The PDK used here is IHP SG13G2 with a modified .lib file: the timing, capacitance and power values were changed, while the .lef, .gds and wire RC files are unchanged. All results below are for the modified .lib, and differ from what the original PDK gives.

[config.mk]
export PLATFORM = ihp-sg13g2
export DESIGN_NAME = lock_ctrl
export DESIGN_NICKNAME = d
export VERILOG_FILES = /design/src/rtl/lock_pkg.sv /design/src/rtl/lock_timer.sv /design/src/rtl/lock_ctrl.sv
export SDC_FILE = /design/constraint.sdc
export NUM_CORES = 1
export LEC_CHECK = 0
export ABC_AREA = 1
export BUFFER_PORTS_ARGS = -buffer_cell sg13g2_buf_2
export CAP_MARGIN = 20
export CORE_UTILIZATION = 40
export DETAILED_ROUTE_END_ITERATION = 12
export LIB_FILES = /design/modified/sg13g2_stdcell_typ_1p20V_25C.lib
export PLACE_DENSITY_LB_ADDON = 0.3
export SLEW_MARGIN = 20
export SYNTH_ARGS = -nofsm -noshare
export SYNTH_HDL_FRONTEND = slang
export SYNTH_HIERARCHICAL = 1
export SYNTH_SLANG_ARGS = --single-unit
[constraint.sdc]
create_clock -name clk -period 1.24 [get_ports clk]
set_clock_uncertainty 0.05 [all_clocks]
set_input_delay 0.186 -clock clk [delete_from_list [all_inputs] [get_ports clk]]
set_output_delay 0.186 -clock clk [all_outputs]
set_load 0.02 [all_outputs]
[src/rtl/lock_pkg.sv]
// Shared types and defaults for the smart-lock actuator controller.
package lock_pkg;

   typedef enum logic [1:0] {
      ST_IDLE       = 2'b00,
      ST_UNLOCKED   = 2'b01,
      ST_DOOR_ALARM = 2'b10,
      ST_LOCKOUT    = 2'b11
   } state_e;

   localparam int unsigned UNLOCK_CYCLES_DEF  = 50;
   localparam int unsigned MAX_FAILS_DEF      = 3;
   localparam int unsigned LOCKOUT_CYCLES_DEF = 200;

   typedef struct packed {
      logic unlock;
      logic alarm;
      logic locked_out;
   } outs_t;

   // Moore output decode; anything unexpected drives every output low.
   function automatic outs_t decode_outs(state_e s);
      outs_t o;
      o = '0;
      case (s)
         ST_UNLOCKED:   o.unlock     = 1'b1;
         ST_DOOR_ALARM: o.alarm      = 1'b1;
         ST_LOCKOUT:    o.locked_out = 1'b1;
         default:       o = '0;
      endcase
      return o;
   endfunction

endpackage

[src/rtl/lock_timer.sv]
// Loadable down-counter that parks at zero; shared by the unlock window
// and the lockout period.
module lock_timer #(
   parameter int unsigned CNT_W = 16
) (
   input  logic             clk,
   input  logic             reset,
   input  logic             load,
   input  logic [CNT_W-1:0] load_val,
   output logic             zero
);

   logic [CNT_W-1:0] cnt_q;

   // Load has priority; otherwise count down and hold at zero.
   always_ff @(posedge clk or posedge reset) begin
      if (reset)
         cnt_q <= '0;
      else if (load)
         cnt_q <= load_val;
      else if (cnt_q != '0)
         cnt_q <= cnt_q - CNT_W'(1);
   end

   assign zero = (cnt_q == '0);

endmodule

[src/rtl/lock_ctrl.sv]
// Smart-lock controller: turns detector matches and attempt strobes into a
// timed unlock, counts consecutive failures, enforces a timed lockout and
// raises an alarm if the door is still open when the unlock window closes.
module lock_ctrl
   import lock_pkg::*;
#(
   parameter int unsigned UNLOCK_CYCLES  = UNLOCK_CYCLES_DEF,
   parameter int unsigned MAX_FAILS      = MAX_FAILS_DEF,
   parameter int unsigned LOCKOUT_CYCLES = LOCKOUT_CYCLES_DEF,
   parameter int unsigned CNT_W          = 16,
   parameter int unsigned FAIL_W         = 2
) (
   input  logic              clk,
   input  logic              reset,
   input  logic              pattern_detect,
   input  logic              attempt_end,
   input  logic              door_closed,
   output logic              unlock,
   output logic              alarm,
   output logic              locked_out,
   output logic [FAIL_W-1:0] fail_count
);

   state_e            state_q;
   outs_t             outs_q;
   logic              match_seen_q;
   logic [FAIL_W-1:0] fail_q;

   logic              success;
   logic              fail_last;
   logic              tmr_load;
   logic [CNT_W-1:0]  tmr_val;
   logic              tmr_zero;

   // Attempt outcome and timer load request, evaluated only while idle.
   always_comb begin
      success   = match_seen_q | pattern_detect;
      fail_last = ((fail_q + FAIL_W'(1)) == FAIL_W'(MAX_FAILS));
      tmr_load  = (state_q == ST_IDLE) && attempt_end && (success || fail_last);
      tmr_val   = success ? CNT_W'(UNLOCK_CYCLES - 1) : CNT_W'(LOCKOUT_CYCLES - 1);
   end

   lock_timer #(.CNT_W(CNT_W)) u_timer (
      .clk      (clk),
      .reset    (reset),
      .load     (tmr_load),
      .load_val (tmr_val),
      .zero     (tmr_zero)
   );

   // Main FSM; outputs are registered alongside the state they decode from.
   always_ff @(posedge clk or posedge reset) begin
      if (reset) begin
         state_q      <= ST_IDLE;
         outs_q       <= '0;
         match_seen_q <= 1'b0;
         fail_q       <= '0;
      end else begin
         case (state_q)
            ST_IDLE: begin
               if (attempt_end) begin
                  match_seen_q <= 1'b0;
                  if (success) begin
                     state_q <= ST_UNLOCKED;
                     outs_q  <= decode_outs(ST_UNLOCKED);
                     fail_q  <= '0;
                  end else if (fail_last) begin
                     state_q <= ST_LOCKOUT;
                     outs_q  <= decode_outs(ST_LOCKOUT);
                     fail_q  <= FAIL_W'(MAX_FAILS);
                  end else begin
                     fail_q  <= fail_q + FAIL_W'(1);
                  end
               end else if (pattern_detect) begin
                  match_seen_q <= 1'b1;
               end
            end
            ST_UNLOCKED: begin
               match_seen_q <= 1'b0;
               if (tmr_zero) begin
                  if (door_closed) begin
                     state_q <= ST_IDLE;
                     outs_q  <= decode_outs(ST_IDLE);
                  end else begin
                     state_q <= ST_DOOR_ALARM;
                     outs_q  <= decode_outs(ST_DOOR_ALARM);
                  end
               end
            end
            ST_DOOR_ALARM: begin
               match_seen_q <= 1'b0;
               if (door_closed) begin
                  state_q <= ST_IDLE;
                  outs_q  <= decode_outs(ST_IDLE);
               end
            end
            ST_LOCKOUT: begin
               match_seen_q <= 1'b0;
               if (tmr_zero) begin
                  state_q <= ST_IDLE;
                  outs_q  <= decode_outs(ST_IDLE);
                  fail_q  <= '0;
               end
            end
            default: begin
               state_q      <= ST_IDLE;
               outs_q       <= '0;
               match_seen_q <= 1'b0;
               fail_q       <= '0;
            end
         endcase
      end
   end

   assign unlock     = outs_q.unlock;
   assign alarm      = outs_q.alarm;
   assign locked_out = outs_q.locked_out;
   assign fail_count = fail_q;

endmodule

[ihp-sg13g2_excerpts/config.mk]
# Some lines of ihp-sg13g2/config.mk
# The design's config.mk overrides what is set with ?=.
export DONT_USE_CELLS += \
sg13g2_lgcp_1 \
sg13g2_sighold \
sg13g2_slgcp_1 \
sg13g2_dfrbp_2
export MIN_ROUTING_LAYER    ?= Metal2
export MAX_ROUTING_LAYER    ?= Metal5
[ihp-sg13g2_excerpts/tech.lef]
# Some lines of ihp-sg13g2/lef/sg13g2_tech.lef
LAYER Metal2
  TYPE ROUTING ;
  DIRECTION VERTICAL ;
  PITCH 0.48 ;
  WIDTH 0.20 ;
END Metal2
LAYER Metal3
  TYPE ROUTING ;
  DIRECTION HORIZONTAL ;
  PITCH 0.42 ;
  WIDTH 0.20 ;
END Metal3
LAYER Metal4
  TYPE ROUTING ;
  DIRECTION VERTICAL ;
  PITCH 0.48 ;
  WIDTH 0.20 ;
END Metal4
LAYER Metal5
  TYPE ROUTING ;
  DIRECTION HORIZONTAL ;
  PITCH 0.42 ;
  WIDTH 0.20 ;
END Metal5
# Some lines of ihp-sg13g2/lef/sg13g2_stdcell.lef
SITE CoreSite
  CLASS CORE ;
  SIZE 0.48 BY 3.78 ;
END CoreSite
[ihp-sg13g2_excerpts/setRC.tcl]
# Some lines of ihp-sg13g2/setRC.tcl
# Resistance in kohm and capacitance in pF, per um of wire. Final timing uses extracted values instead.
set_layer_rc -layer Metal2 -resistance 2.53519E-03 -capacitance 1.69121E-04
set_layer_rc -layer Metal3 -resistance 1.54329E-03 -capacitance 1.82832E-04
set_layer_rc -layer Metal4 -resistance 6.31424E-04 -capacitance 1.66454E-04
set_layer_rc -layer Metal5 -resistance 6.84051E-04 -capacitance 8.57431E-05
set_wire_rc -signal -resistance 2.07259E-03 -capacitance 1.73072E-04
set_wire_rc -clock -resistance 2.48603E-03 -capacitance 1.44812E-04
[ihp-sg13g2_excerpts/modified/cells.lib]
/* modified .lib: these are not the original PDK's values */
/* Excerpt of the modified library that the flow read. It holds, for a selection of cell families,
   the type with the most instances after synthesis (run 1). It also covers part of the worst setup
   path after synthesis (run 1). Some of that path's arcs have their delay table, with only the
   index points near the path's slews and loads. The other tables are samples, cut to their first
   index points. Other cells, attributes and tables are omitted. */
/* /design/modified/sg13g2_stdcell_typ_1p20V_25C.lib (modified) */
library (sg13g2_stdcell_typ_1p20V_25C) {
  delay_model : table_lookup;
  capacitive_load_unit (1,pf);
  leakage_power_unit : "1pW";
  time_unit : "1ns";
  voltage_unit : "1V";
  nom_voltage : 1.2;
  power_lut_template (POWER_7x7ds1) {
    variable_1 : input_transition_time;
    variable_2 : total_output_net_capacitance;
  }
  lu_table_template (TIMING_DELAY_7x7ds1) {
    variable_1 : input_net_transition;
    variable_2 : total_output_net_capacitance;
  }
  power_lut_template (passive_POWER_7x1ds1) {
    variable_1 : input_transition_time;
  }
  cell (sg13g2_a21oi_1) {
    area : 9.072;
    cell_leakage_power : 291.916;
    pin (Y) {
      direction : "output";
      function : "!((A1*A2)+B1)";
      timing () {
        related_pin : "A1";
        timing_sense : negative_unate;
        timing_type : combinational;
        cell_rise (TIMING_DELAY_7x7ds1) {
          index_1 ("0.0186, 0.0966");
          index_2 ("0.001, 0.0234");
          values ( \
            "0.03659, 0.139388", \
            "0.0566653, 0.164706" \
          );
        }
      }
      internal_power () {
        related_pin : "B1";
        rise_power (POWER_7x7ds1) {
          index_1 ("0.0186, 0.0966");
          index_2 ("0.001, 0.0234");
          values ( \
            "0.00187406, 0.00224798", \
            "0.00182439, 0.00204001" \
          );
        }
      }
    }
    pin (A1) {
      direction : "input";
      capacitance : 0.00262211;
    }
    pin (A2) {
      direction : "input";
      capacitance : 0.00265306;
    }
    pin (B1) {
      direction : "input";
      capacitance : 0.00250411;
    }
  }
  cell (sg13g2_and2_1) {
    area : 9.072;
    cell_leakage_power : 260.083;
    pin (X) {
      direction : "output";
      function : "(A*B)";
    }
    pin (A) {
      direction : "input";
      capacitance : 0.00340703;
    }
    pin (B) {
      direction : "input";
      capacitance : 0.0033984;
    }
  }
  cell (sg13g2_and3_2) {
    area : 12.7008;
    pin (X) {
      direction : "output";
      function : "(A*B*C)";
      timing () {
        related_pin : "A";
        timing_sense : positive_unate;
        timing_type : combinational;
        cell_rise (TIMING_DELAY_7x7ds1) {
          index_1 ("0.0186, 0.0966");
          index_2 ("0.001, 0.0468");
          values ( \
            "0.0560295, 0.10032", \
            "0.073343, 0.117967" \
          );
        }
      }
    }
    pin (A) {
      direction : "input";
      capacitance : 0.00342298;
    }
    pin (B) {
      direction : "input";
      capacitance : 0.00338211;
    }
    pin (C) {
      direction : "input";
      capacitance : 0.00338731;
    }
  }
  cell (sg13g2_and4_1) {
    area : 14.5152;
    pin (X) {
      direction : "output";
      function : "(A*B*C*D)";
      timing () {
        related_pin : "B";
        timing_sense : positive_unate;
        timing_type : combinational;
        cell_rise (TIMING_DELAY_7x7ds1) {
          index_1 ("0.0186, 0.0966, 0.174");
          index_2 ("0.001, 0.0234, 0.039");
          values ( \
            "0.0637915, 0.105399, 0.127882", \
            "0.078523, 0.120273, 0.142991", \
            "0.09028, 0.13276, 0.155572" \
          );
        }
      }
    }
    pin (A) {
      direction : "input";
      capacitance : 0.00317549;
    }
    pin (B) {
      direction : "input";
      capacitance : 0.00334436;
    }
    pin (C) {
      direction : "input";
      capacitance : 0.00333819;
    }
    pin (D) {
      direction : "input";
      capacitance : 0.00334886;
    }
  }
  cell (sg13g2_buf_1) {
    area : 7.2576;
    cell_leakage_power : 179.817;
    pin (X) {
      direction : "output";
      function : "A";
      timing () {
        related_pin : "A";
        timing_sense : positive_unate;
        timing_type : combinational;
        cell_rise (TIMING_DELAY_7x7ds1) {
          index_1 ("0.0186, 0.0966, 0.174");
          index_2 ("0.001, 0.0234, 0.039");
          values ( \
            "0.0253475, 0.0588106, 0.0810344", \
            "0.0423169, 0.0761063, 0.0983663", \
            "0.0529319, 0.0870973, 0.109315" \
          );
        }
      }
    }
    pin (A) {
      direction : "input";
      capacitance : 0.00224076;
    }
  }
  cell (sg13g2_dfrbpq_1) {
    area : 48.9888;
    cell_leakage_power : 617.724;
    pin (Q) {
      direction : "output";
      function : "IQ";
      timing () {
        related_pin : "CLK";
        timing_sense : non_unate;
        timing_type : rising_edge;
        cell_fall (TIMING_DELAY_7x7ds1) {
          index_1 ("0.0186, 0.0966");
          index_2 ("0.001, 0.0234, 0.039");
          values ( \
            "0.148114, 0.200753, 0.233982", \
            "0.184218, 0.236979, 0.270339" \
          );
        }
      }
    }
    pin (CLK) {
      direction : "input";
      capacitance : 0.00329592;
      internal_power () {
        rise_power (passive_POWER_7x1ds1) {
          index_1 ("0.0186, 0.0966");
          values ( \
            "0.0125934, 0.012153" \
          );
        }
      }
    }
    pin (D) {
      direction : "input";
      capacitance : 0.00168935;
    }
    pin (RESET_B) {
      direction : "input";
      capacitance : 0.00605313;
    }
    ff (IQ,IQN) {
      clear : "RESET_B'";
      clocked_on : "CLK";
      next_state : "D";
    }
  }
  cell (sg13g2_inv_1) {
    area : 5.4432;
    cell_leakage_power : 84.4243;
    pin (Y) {
      direction : "output";
      function : "!(A)";
      timing () {
        related_pin : "A";
        timing_sense : negative_unate;
        timing_type : combinational;
        cell_rise (TIMING_DELAY_7x7ds1) {
          index_1 ("0.0186, 0.0966");
          index_2 ("0.001, 0.0234");
          values ( \
            "0.0201534, 0.083199", \
            "0.0390367, 0.124831" \
          );
        }
      }
    }
    pin (A) {
      direction : "input";
      capacitance : 0.00312552;
    }
  }
  cell (sg13g2_nand2_1) {
    area : 7.2576;
    cell_leakage_power : 174.678;
    pin (Y) {
      direction : "output";
      function : "!(A*B)";
      timing () {
        related_pin : "A";
        timing_sense : negative_unate;
        timing_type : combinational;
        cell_rise (TIMING_DELAY_7x7ds1) {
          index_1 ("0.0186, 0.0966, 0.174");
          index_2 ("0.001, 0.0234, 0.039");
          values ( \
            "0.0168113, 0.0642766, 0.096271", \
            "0.0323421, 0.0958396, 0.128975", \
            "0.0400927, 0.120848, 0.157941" \
          );
        }
        cell_fall (TIMING_DELAY_7x7ds1) {
          index_1 ("0.0186, 0.0966, 0.174");
          index_2 ("0.001, 0.0234, 0.039");
          values ( \
            "0.0223105, 0.0918651, 0.139033", \
            "0.0391691, 0.122543, 0.170331", \
            "0.0486718, 0.148887, 0.199941" \
          );
        }
      }
      internal_power () {
        related_pin : "B";
        rise_power (POWER_7x7ds1) {
          index_1 ("0.0186, 0.0966");
          index_2 ("0.001, 0.0234, 0.039");
          values ( \
            "0.00170715, 0.00183627, 0.00181467", \
            "0.00157364, 0.00171714, 0.00172169" \
          );
        }
      }
    }
    pin (A) {
      direction : "input";
      capacitance : 0.00314566;
    }
    pin (B) {
      direction : "input";
      capacitance : 0.00324615;
    }
  }
  cell (sg13g2_nor2_2) {
    area : 10.8864;
    cell_leakage_power : 258.743;
    pin (Y) {
      direction : "output";
      function : "!(A+B)";
      timing () {
        related_pin : "B";
        timing_sense : negative_unate;
        timing_type : combinational;
        cell_rise (TIMING_DELAY_7x7ds1) {
          index_1 ("0.0966, 0.174");
          index_2 ("0.001, 0.0234, 0.039");
          values ( \
            "0.0402362, 0.103929, 0.140342", \
            "0.0484739, 0.126058, 0.165692" \
          );
        }
      }
    }
    pin (A) {
      direction : "input";
      capacitance : 0.00551315;
    }
    pin (B) {
      direction : "input";
      capacitance : 0.0053241;
    }
  }
  cell (sg13g2_o21ai_1) {
    area : 9.072;
    cell_leakage_power : 208.956;
    pin (Y) {
      direction : "output";
      function : "!((A1+A2)*B1)";
      timing () {
        related_pin : "A1";
        timing_sense : negative_unate;
        timing_type : combinational;
        cell_rise (TIMING_DELAY_7x7ds1) {
          index_1 ("0.0186, 0.0966");
          index_2 ("0.001, 0.0234");
          values ( \
            "0.0494627, 0.165484", \
            "0.0705577, 0.189464" \
          );
        }
      }
    }
    pin (A1) {
      direction : "input";
      capacitance : 0.00354013;
    }
    pin (A2) {
      direction : "input";
      capacitance : 0.00350763;
    }
    pin (B1) {
      direction : "input";
      capacitance : 0.00337011;
    }
  }
  cell (sg13g2_tiehi) {
    area : 7.2576;
    cell_leakage_power : 130.649;
    pin (L_HI) {
      direction : "output";
      function : "1";
    }
  }
  cell (sg13g2_xor2_1) {
    area : 14.5152;
    cell_leakage_power : 401.053;
    pin (X) {
      direction : "output";
      function : "(A^B)";
      timing () {
        related_pin : "A";
        timing_sense : non_unate;
        timing_type : combinational;
        cell_rise (TIMING_DELAY_7x7ds1) {
          index_1 ("0.0186, 0.0966, 0.174");
          index_2 ("0.001, 0.0234");
          values ( \
            "0.0416956, 0.135374", \
            "0.0620111, 0.158875", \
            "0.0744435, 0.178657" \
          );
        }
      }
    }
    pin (A) {
      direction : "input";
      capacitance : 0.00758376;
    }
    pin (B) {
      direction : "input";
      capacitance : 0.00677901;
    }
  }
}
Results with the modified .lib:
Cells and area after synthesis (run 1), for the excerpt's cell types
{"cell_type": "nand2_1", "n": 34, "area_um2": 246.8}
{"cell_type": "inv_1", "n": 28, "area_um2": 152.4}
{"cell_type": "dfrbpq_1", "n": 24, "area_um2": 1175.7}
{"cell_type": "a21oi_1", "n": 21, "area_um2": 190.5}
{"cell_type": "nor2_2", "n": 14, "area_um2": 152.4}
{"cell_type": "o21ai_1", "n": 6, "area_um2": 54.4}
{"cell_type": "and2_1", "n": 3, "area_um2": 27.2}
{"cell_type": "buf_1", "n": 3, "area_um2": 21.8}
{"cell_type": "and4_1", "n": 2, "area_um2": 29.0}
{"cell_type": "xor2_1", "n": 1, "area_um2": 14.5}
{"cell_type": "and3_2", "n": 1, "area_um2": 12.7}
{"cell_type": "tiehi", "n": 1, "area_um2": 7.3}
{"cell_type": "other types (14)", "n": 41, "area_um2": 408.2}
{"cell_type": "all cells", "n": 179, "area_um2": 2493.0}

Slew, load and delay along the worst setup path after synthesis (run 1)
No wires, ideal clock.
{"block": "synth_path_start", "path_type": "reg-to-reg", "launch_clk_at_ns": 0.0000}
{"cell_type": "dfrbpq_1", "arc": "CLK->Q", "edges": "rise->fall", "input_slew_ns": 0.0000, "fanout": 4, "load_cap_pF": 0.0148, "cell_delay_ns": 0.1720, "out_arrival_ns": 0.1720}
{"cell_type": "nor2_2", "arc": "A->Y", "edges": "fall->rise", "input_slew_ns": 0.0519, "fanout": 3, "load_cap_pF": 0.0103, "cell_delay_ns": 0.0611, "out_arrival_ns": 0.2331}
{"cell_type": "and4_1", "arc": "B->X", "edges": "rise->rise", "input_slew_ns": 0.0498, "fanout": 3, "load_cap_pF": 0.0098, "cell_delay_ns": 0.0860, "out_arrival_ns": 0.3191}
{"cell_type": "and4_1", "arc": "B->X", "edges": "rise->rise", "input_slew_ns": 0.0324, "fanout": 2, "load_cap_pF": 0.0066, "cell_delay_ns": 0.0768, "out_arrival_ns": 0.3959}
{"cell_type": "and3_2", "arc": "A->X", "edges": "rise->rise", "input_slew_ns": 0.0263, "fanout": 4, "load_cap_pF": 0.0129, "cell_delay_ns": 0.0693, "out_arrival_ns": 0.4652}
{"cell_type": "and3_1", "arc": "A->X", "edges": "rise->rise", "input_slew_ns": 0.0264, "fanout": 3, "load_cap_pF": 0.0095, "cell_delay_ns": 0.0610, "out_arrival_ns": 0.5261}
{"cell_type": "nand4_1", "arc": "A->Y", "edges": "rise->fall", "input_slew_ns": 0.0286, "fanout": 4, "load_cap_pF": 0.0166, "cell_delay_ns": 0.1374, "out_arrival_ns": 0.6635}
{"cell_type": "nor2_2", "arc": "B->Y", "edges": "fall->rise", "input_slew_ns": 0.1584, "fanout": 4, "load_cap_pF": 0.0133, "cell_delay_ns": 0.0877, "out_arrival_ns": 0.7512}
{"cell_type": "nand2b_1", "arc": "A_N->Y", "edges": "rise->rise", "input_slew_ns": 0.0737, "fanout": 2, "load_cap_pF": 0.0068, "cell_delay_ns": 0.0685, "out_arrival_ns": 0.8197}
{"cell_type": "nand2_1", "arc": "B->Y", "edges": "rise->fall", "input_slew_ns": 0.0376, "fanout": 5, "load_cap_pF": 0.0186, "cell_delay_ns": 0.0863, "out_arrival_ns": 0.9061}
{"cell_type": "nand2_2", "arc": "B->Y", "edges": "fall->rise", "input_slew_ns": 0.0859, "fanout": 2, "load_cap_pF": 0.0064, "cell_delay_ns": 0.0408, "out_arrival_ns": 0.9468}
{"cell_type": "nand2_1", "arc": "A->Y", "edges": "rise->fall", "input_slew_ns": 0.0291, "fanout": 1, "load_cap_pF": 0.0031, "cell_delay_ns": 0.0313, "out_arrival_ns": 0.9781}
{"cell_type": "nand2_1", "arc": "A->Y", "edges": "fall->rise", "input_slew_ns": 0.0281, "fanout": 1, "load_cap_pF": 0.0017, "cell_delay_ns": 0.0202, "out_arrival_ns": 0.9983}
{"block": "synth_capture", "arrival_ns": 0.9983, "required_time_ns": 1.0794, "path_slack_ns": 0.0811}

Results with the modified .lib:
==> impl_metrics.sql, run 1 <==
INSERT INTO impl_metrics (metric_group, metric, value, unit) VALUES
('run_status', 'status', 'finished clean', ''),
('final_layout', 'layout.cells.most_common_list', 'sg13g2_nand2_1, sg13g2_inv_1, sg13g2_dfrbpq_1', ''),
('power', 'vdd_ir_drop_max', '5.13', 'mV'),
('synth', 'syn_area', '0.00249', 'mm^2'),
('drt', 'drtIter0Drc', '78', ''),
('placed_design', 'final_weighted_congestion_in_routability_driven_placement', '0.469', ''),
('sta', 'slew_violations', '0', ''),
('sta', 'tightest_slew', '255', 'ps'),
('power', 'power_frac_seq', '0.771', ''),
('synth', 'synth_cell_types', '26', ''),
('placed_design', 'io_buffers', '9', ''),
('synth', 'post_synth_main_area_contributors', 'sg13g2_dfrbpq_1, sg13g2_nand2_1, sg13g2_a21oi_1, sg13g2_inv_1, sg13g2_nor2_2', ''),
('power', 'portion_of_total_power_attributed_to_the_clock_network', '0.209', ''),
('floorplanning', 'die_width', '114', 'um'),
('placed_design', 'dp_slack', '74.9', 'ps'),
('synth', 'ys.warnings.count', '4', ''),
('global_route', 'groute.layer.metal4.usage', '0', ''),
('sta', 'period_share', '0.903', ''),
('sta', 'max_freq', '893', 'MHz'),
('global_route', 'groute.usage.overall', '0.0474', ''),
('clocking', 'worst_setup_hold_path_clk_slew', '20', 'ps'),
('floorplanning', 'pin_count', '10', ''),
('setup_path', 'slowest_stage', 'sg13g2_dfrbpq_2', ''),
('setup_path', 'cpPeakStageDelay', '190', 'ps'),
('synth', 'avgSynthCellArea', '13.9', 'um^2'),
('sta', 'min_period', '1120', 'ps'),
('floorplanning', 'core.rowCount', '20', ''),
('global_route', 'pin_count_of_the_biggest_net_entering_global_routing', '9', ''),
('sta', 'post-route-worst-setup-slack', '120', 'ps'),
('setup_path', 'setup.worst_path.class', 'reg2reg', ''),
('global_route', 'antenna_found_initial', '0', ''),
('global_route', 'grt.metal3_usage', '0.0765', ''),
('synth', 'postSynthRegisterBits', '24', ''),
('clocking', 'clock_tree_from_tritoncts', 'built', ''),
('power', 'power.combinational.fraction', '0.020', ''),
('synth', 'synth_sequential_area_ratio', '0.472', ''),
('run', 'timing.max_cap.violations', '0', ''),
('final_layout', 'final_layout_size_suffix_gt1_frac', '0.172', ''),
('power', 'p_leak', '439', 'nW'),
('sta', 'hold_viol_final', '0', ''),
('clocking', 'clockBufferDepth', '2', ''),
('clocking', 'ctsRootBufferMaster', 'sg13g2_buf_4', ''),
('floorplanning', 'initial_core_util', '0.421', ''),
('setup_path', 'crit_path_start_kind', 'flop', ''),
('power', 'p_switching', '207', 'uW'),
('clocking', 'clkLatencyLatePin', '90', 'ps'),
('drt', 'detailroute.via_count', '1162', ''),
('floorplanning', 'chip_height', '114', 'um'),
('global_route', 'first_pass_grt_wire_length', '6750', 'um'),
('setup_path', 'endpoint_kind', 'flop', ''),
('final_layout', 'final_nets', '216', ''),
('clocking', 'cts_num_sinks', '24', ''),
('placed_design', 'post-dp-hpwl', '2780', 'um'),
('power', 'power_report.internal_total', '1.28', 'mW'),
('clocking', 'cts_hold_buffers', '0', ''),
('sta', 'maxSlewHeadroom', '0.898', ''),
('drt', 'pre_antenna_drt_iters', '4', ''),
('sta', 'drv_fanout', '0', ''),
('setup_path', 'cp_cell_sequence', 'nor2_2 -> and4_1 -> and4_1 -> and3_2 -> and3_1 -> nand4_1 -> buf_1 -> nor2_2 -> nand2b_1 -> nand2_2 -> nand2_2 -> nand2_1 -> nand2_1', ''),
('global_route', 'metal2_usage', '0.118', ''),
('setup_path', 'critPathRequiredTime', '1180', 'ps'),
('global_route', 'globalRoute.busiestLayer', 'Metal2', ''),
('drt', 'drc', '0', ''),
('sta', 'hold-worst-slack', '150', 'ps'),
('drt', 'postRouteWirelength', '3760', 'um'),
('drt', 'post_drt_via_cell_ratio', '5.56', ''),
('final_layout', 'final_common_cell', 'sg13g2_nand2_1', ''),
('drt', 'antenna_violating_nets_post_route', '0', ''),
('clocking', 'cts_inserted_buffers', '5', ''),
('final_layout', 'insertedDiodeCount', '0', ''),
('global_route', 'via_count_of_the_first_global_routing_pass', '1185', '');
==> repair_timing <==
| item | in CTS | in global routing |
|---|---|---|
| setup buffers | 0 | 1 |
| setup endpoints to repair | 0 | 6 |
| resized for setup | 0 | 2 |
==> layer usage <==
layer / up-vias / wire length, um
Metal1: 638 / -
Metal2: 498 / 2040
Metal3: 26 / 1600
Metal4: 0 / 121
Metal5: - / 0
==> cells by family (layout without fill, tap and decap cells) <==
group	Yosys count	in the layout	synth area share
AO/OA/AOI/OAI	29	29	0.108
XOR/XNOR	1	1	0.00582
buffers and inverters	33	55	0.0822
flip-flops	24	24	0.472
other	2	10	0.00582
AND/OR/NAND/NOR	90	90	0.326
==> cell usage after synthesis <==
master and instances:
sg13g2_buf_8 1, sg13g2_and3_2 1, sg13g2_nand3_1 12, sg13g2_a21oi_1 21, sg13g2_tiehi 1, sg13g2_nand4_1 3, sg13g2_nand3b_1 1, sg13g2_nor3_1 2
sg13g2_nand2_1 34, sg13g2_xor2_1 1, sg13g2_and3_1 2, sg13g2_inv_1 28, sg13g2_nand2_2 3, sg13g2_nor3_2 1, sg13g2_tielo 1, sg13g2_nand2b_1 4
sg13g2_and4_1 2, sg13g2_a21o_1 2, sg13g2_nor4_1 1, sg13g2_nor2_1 7, sg13g2_o21ai_1 6, sg13g2_inv_2 1, sg13g2_dfrbpq_1 24, sg13g2_nor2_2 14
sg13g2_buf_1 3, sg13g2_and2_1 3
==> critical path: cells and delay by family, from the launching register on <==
family / cells / cell delay, ps
flip-flops: 1 / 190
AND/OR/NAND/NOR: 12 / 720
buffers and inverters: 1 / 50
==> layout make-up <==
type | instances | area [um^2]
clock buffer | 5 | 72.6
tie | 10 | 72.6
multi-input combinational | 120 | 1100
timing repair buffer | 21 | 169
sequential | 24 | 1180
fill | 383 | 3160
inverter | 29 | 160
==> final timing paths <==
check / from / endpoint / slack [ps] / cells past startpoint
max: u_timer/cnt_q[0] / alarm / 120 / 13
min: attempt_end / match_seen_q / 150 / 2
max reg2reg: u_timer/cnt_q[0] / alarm / 120 / 13
min reg2reg: unlock / unlock / 220 / 2
max in group asynchronous: reset / match_seen_q / 690 / 2
min in group asynchronous: reset / u_timer/cnt_q[3] / 350 / 3
==> metrics by stage <==
| stage | power, mW | TNS [ps] | utilization | cells | area [um^2] |
|---|---|---|---|---|---|
| 6_report | 1.49 | 0 | 0.465 | 209 | 2750 |
| 5_1_grt | 1.53 | -7.83 | 0.465 | 209 | 2750 |
| 4_1_cts | 1.50 | 0 | 0.463 | 208 | 2740 |
| 3_5_place_dp | 1.18 | 0 | 0.451 | 203 | 2670 |
| 3_3_place_gp | 1.18 | 0 | 0.451 | 203 | 2670 |
| 2_1_floorplan | 1.17 | 0 | - | 187 | 2550 |
==> power groups by stage <==
stage	combinational [mW]	clock [mW]	sequential [mW]
CTS	0.0306	0.323	1.15
global route	0.0351	0.353	1.15
detailed placement	0.0304	0	1.15
global placement	0.0304	0	1.15
finish	0.0302	0.310	1.15
floorplan	0.0176	0	1.15
==> state kept, by name (all words and copies together) (netlist names) <==
name	count
unlock	1
alarm	1
u_timer/cnt_q	16
state_q	2
locked_out	1
match_seen_q	1
fail_count	2
(Power assumes the default switching activity.)
==> inputs of run 2 (changes only) <==
--- a/config.mk
+++ b/config.mk
@@ -8,8 +8,10 @@
 export ABC_AREA = 1
 export BUFFER_PORTS_ARGS = -buffer_cell sg13g2_buf_2
 export CAP_MARGIN = 20
+export CORE_MARGIN = 24
 export CORE_UTILIZATION = 40
 export DETAILED_ROUTE_END_ITERATION = 12
+export GPL_ROUTABILITY_DRIVEN = 0
 export LIB_FILES = /design/modified/sg13g2_stdcell_typ_1p20V_25C.lib
 export PLACE_DENSITY_LB_ADDON = 0.3
 export SLEW_MARGIN = 20
Results with the modified .lib:
==> run 2 against run 1 <==
Against the previous run: first-iteration DRC count down 5.1%; sequential power about the same; cell area down 0.33%; maximum frequency down 0.44%; highest routed layer is now Metal5.
==> impl_metrics.sql, run 2 (same netlist as run 1, synthesis figures left out) <==
INSERT INTO impl_metrics (metric_group, metric, value, unit) VALUES
('sta', 'min_period', '1130', 'ps'),
('drt', 'drc', '0', ''),
('sta', 'maxSlewHeadroom', '0.901', ''),
('setup_path', 'endpoint_kind', 'flop', ''),
('sta', 'final.setup.tns', '0', 'ps'),
('setup_path', 'regToRegStartpoint', 'u_timer/cnt_q[0]', ''),
('placed_design', 'io_buffers', '9', ''),
('clocking', 'ctsHtreeMaxLevel', '2', ''),
('final_layout', 'area_growth', '10.0', '%'),
('clocking', 'cts_num_sinks', '24', ''),
('sta', 'drv_fanout', '0', ''),
('sta', 'slew_violations', '0', ''),
('run', 'timing.max_cap.violations', '0', ''),
('setup_path', 'crit_arrival', '1060', 'ps'),
('global_route', 'antenna_found_initial', '0', ''),
('global_route', 'via_count_of_the_first_global_routing_pass', '1092', ''),
('sta', 'max_freq', '889', 'MHz'),
('sta', 'post-route-worst-setup-slack', '115', 'ps'),
('final_layout', 'multi_input_comb_area', '0.00110', 'mm^2'),
('clocking', 'cts_hold_buffers', '0', ''),
('global_route', 'pin_count_of_the_biggest_net_entering_global_routing', '9', ''),
('clocking', 'postCtsSetupBuffers', '0', ''),
('floorplanning', 'pin_count', '10', ''),
('drt', 'pre_antenna_drt_iters', '4', ''),
('floorplanning', 'chip_height', '127', 'um'),
('power', 'cellPowerDensity', '537', 'mW/mm^2'),
('drt', 'routedWlPerCell', '16.9', 'um'),
('drt', 'antenna_violating_nets_post_route', '0', ''),
('final_layout', 'largest_reg_flops', '16', ''),
('power', 'vdd_ir_drop_max', '6.45', 'mV'),
('setup_path', 'crit_path_start_kind', 'flop', ''),
('setup_path', 'crit_start', 'u_timer/cnt_q[0]', ''),
('global_route', 'first_pass_grt_wire_length', '6080', 'um'),
('run_status', 'status', 'finished clean', ''),
('drt', 'post_drt_via_cell_ratio', '5.37', ''),
('floorplanning', 'core.rowCount', '20', ''),
('final_layout', 'final_layout_size_suffix_gt1_frac', '0.168', ''),
('sta', 'unrepaired_setup_endpoints_after_global_routing', 'no', ''),
('sta', 'period_share', '0.908', ''),
('sta', 'tightest_slew', '247', 'ps'),
('hold_path', 'min_path_type', 'in2reg', ''),
('power', 'p_leak', '450', 'nW'),
('floorplanning', 'design.die.area', '0.0161', 'mm^2'),
('setup_path', 'setup.worst_path.class', 'reg2reg', ''),
('final_layout', 'register_area', '0.00118', 'mm^2'),
('hold_path', 'min_from', 'attempt_end', ''),
('clocking', 'ctsRootBufferMaster', 'sg13g2_buf_4', ''),
('clocking', 'clockBufferDepth', '2', ''),
('global_route', 'groute.usage.overall', '0.0332', ''),
('setup_path', 'path_max_fanout', '5', ''),
('final_layout', 'insertedDiodeCount', '0', ''),
('floorplanning', 'die_width', '127', 'um'),
('final_layout', 'final_common_cell', 'sg13g2_nand2_1', ''),
('global_route', 'overflow', '0', ''),
('final_layout', 'final_nets', '215', ''),
('clocking', 'ctsResizeCount', '0', ''),
('floorplanning', 'floorplan.core_area', '0.00595', 'mm^2'),
('final_layout', 'final.fill_count', '383', ''),
('sta', 'report.final.setup_viol', '0', ''),
('clocking', 'cts_inserted_buffers', '5', ''),
('floorplanning', 'tapcell.inserted', '0', ''),
('placed_design', 'dp_slack', '73.8', 'ps'),
('clocking', 'worst_setup_hold_path_clk_slew', '20', 'ps'),
('placed_design', 'post-dp-hpwl', '2780', 'um'),
('sta', 'hold_viol_final', '0', ''),
('clocking', 'clock_tree_from_tritoncts', 'built', ''),
('floorplanning', 'initial_core_util', '0.419', ''),
('final_layout', 'most_flop_heavy_register', 'u_timer/cnt_q', ''),
('drt', 'detailroute.via_count', '1117', ''),
('drt', 'postRouteWirelength', '3530', 'um'),
('drt', 'drtIter0Drc', '74', ''),
('setup_path', 'critPathRequiredTime', '1170', 'ps'),
('clocking', 'clkLatencyLatePin', '90', 'ps'),
('final_layout', 'layout.cells.most_common_list', 'sg13g2_nand2_1, sg13g2_inv_1, sg13g2_dfrbpq_1', '');
run 2: changes by cell type in the layout (fill, tap and decap cells not counted), sizes merged:
cell  before  now
buf       26   25
run 2: worst paths after layout:
kind / to / slack [ps] / cells after the start
max: state_q[1] / 110 / 12
min: match_seen_q / 150 / 2
max reg2reg: state_q[1] / 110 / 12
min reg2reg: locked_out / 210 / 2
max in group asynchronous: state_q[0] / 700 / 2
min in group asynchronous: u_timer/cnt_q[2] / 240 / 2
run 2: metrics by stage:
step	hold slack, ps	area (um^2)	utilization	power [mW]	instances
after floorplan	189	2550	-	1.17	187
after global placement	208	2670	0.448	1.18	203
after detailed placement	206	2670	0.448	1.18	203
after CTS	139	2740	0.460	1.49	208
after global routing	143	2740	0.461	1.53	208
final	147	2740	0.461	1.47	208
run 2: where the power goes:
group          total, mW  switching (mW)  internal [mW]
logic             0.0292          0.0222        0.00696
registers           1.15               0           1.15
clock network      0.297           0.171          0.126
run 2: critical path, stage by stage (launching register included):
cell and delay, ps:
sg13g2_dfrbpq_1 190, sg13g2_nor2_2 70, sg13g2_and4_1 90, sg13g2_and4_1 80, sg13g2_and3_2 70, sg13g2_and3_1 70
sg13g2_nand4_1 90, sg13g2_nor2_2 60, sg13g2_nand2b_1 70, sg13g2_nand2_2 80, sg13g2_nand2_2 40, sg13g2_nand2_1 30
sg13g2_nand2_1 20
run 2: area by class of cell:
cell class              instances  share of cell area
inverters                      29              0.0582
multi-input cells             120               0.401
tie cells                      10              0.0265
clock buffers                   5              0.0265
repair buffers                 20              0.0589
flip-flops and latches         24               0.429
run 2: routing by layer:
layer / share of wire / routed length (um) / vias to the layer above / global-route usage
Metal1: - / - / 639 / -
Metal2: 0.54 / 1910 / 462 / 0.0830
Metal5: 0.0048 / 17 / - / 0
Metal3: 0.43 / 1520 / 14 / 0.0531
Metal4: 0.022 / 77 / 2 / 0
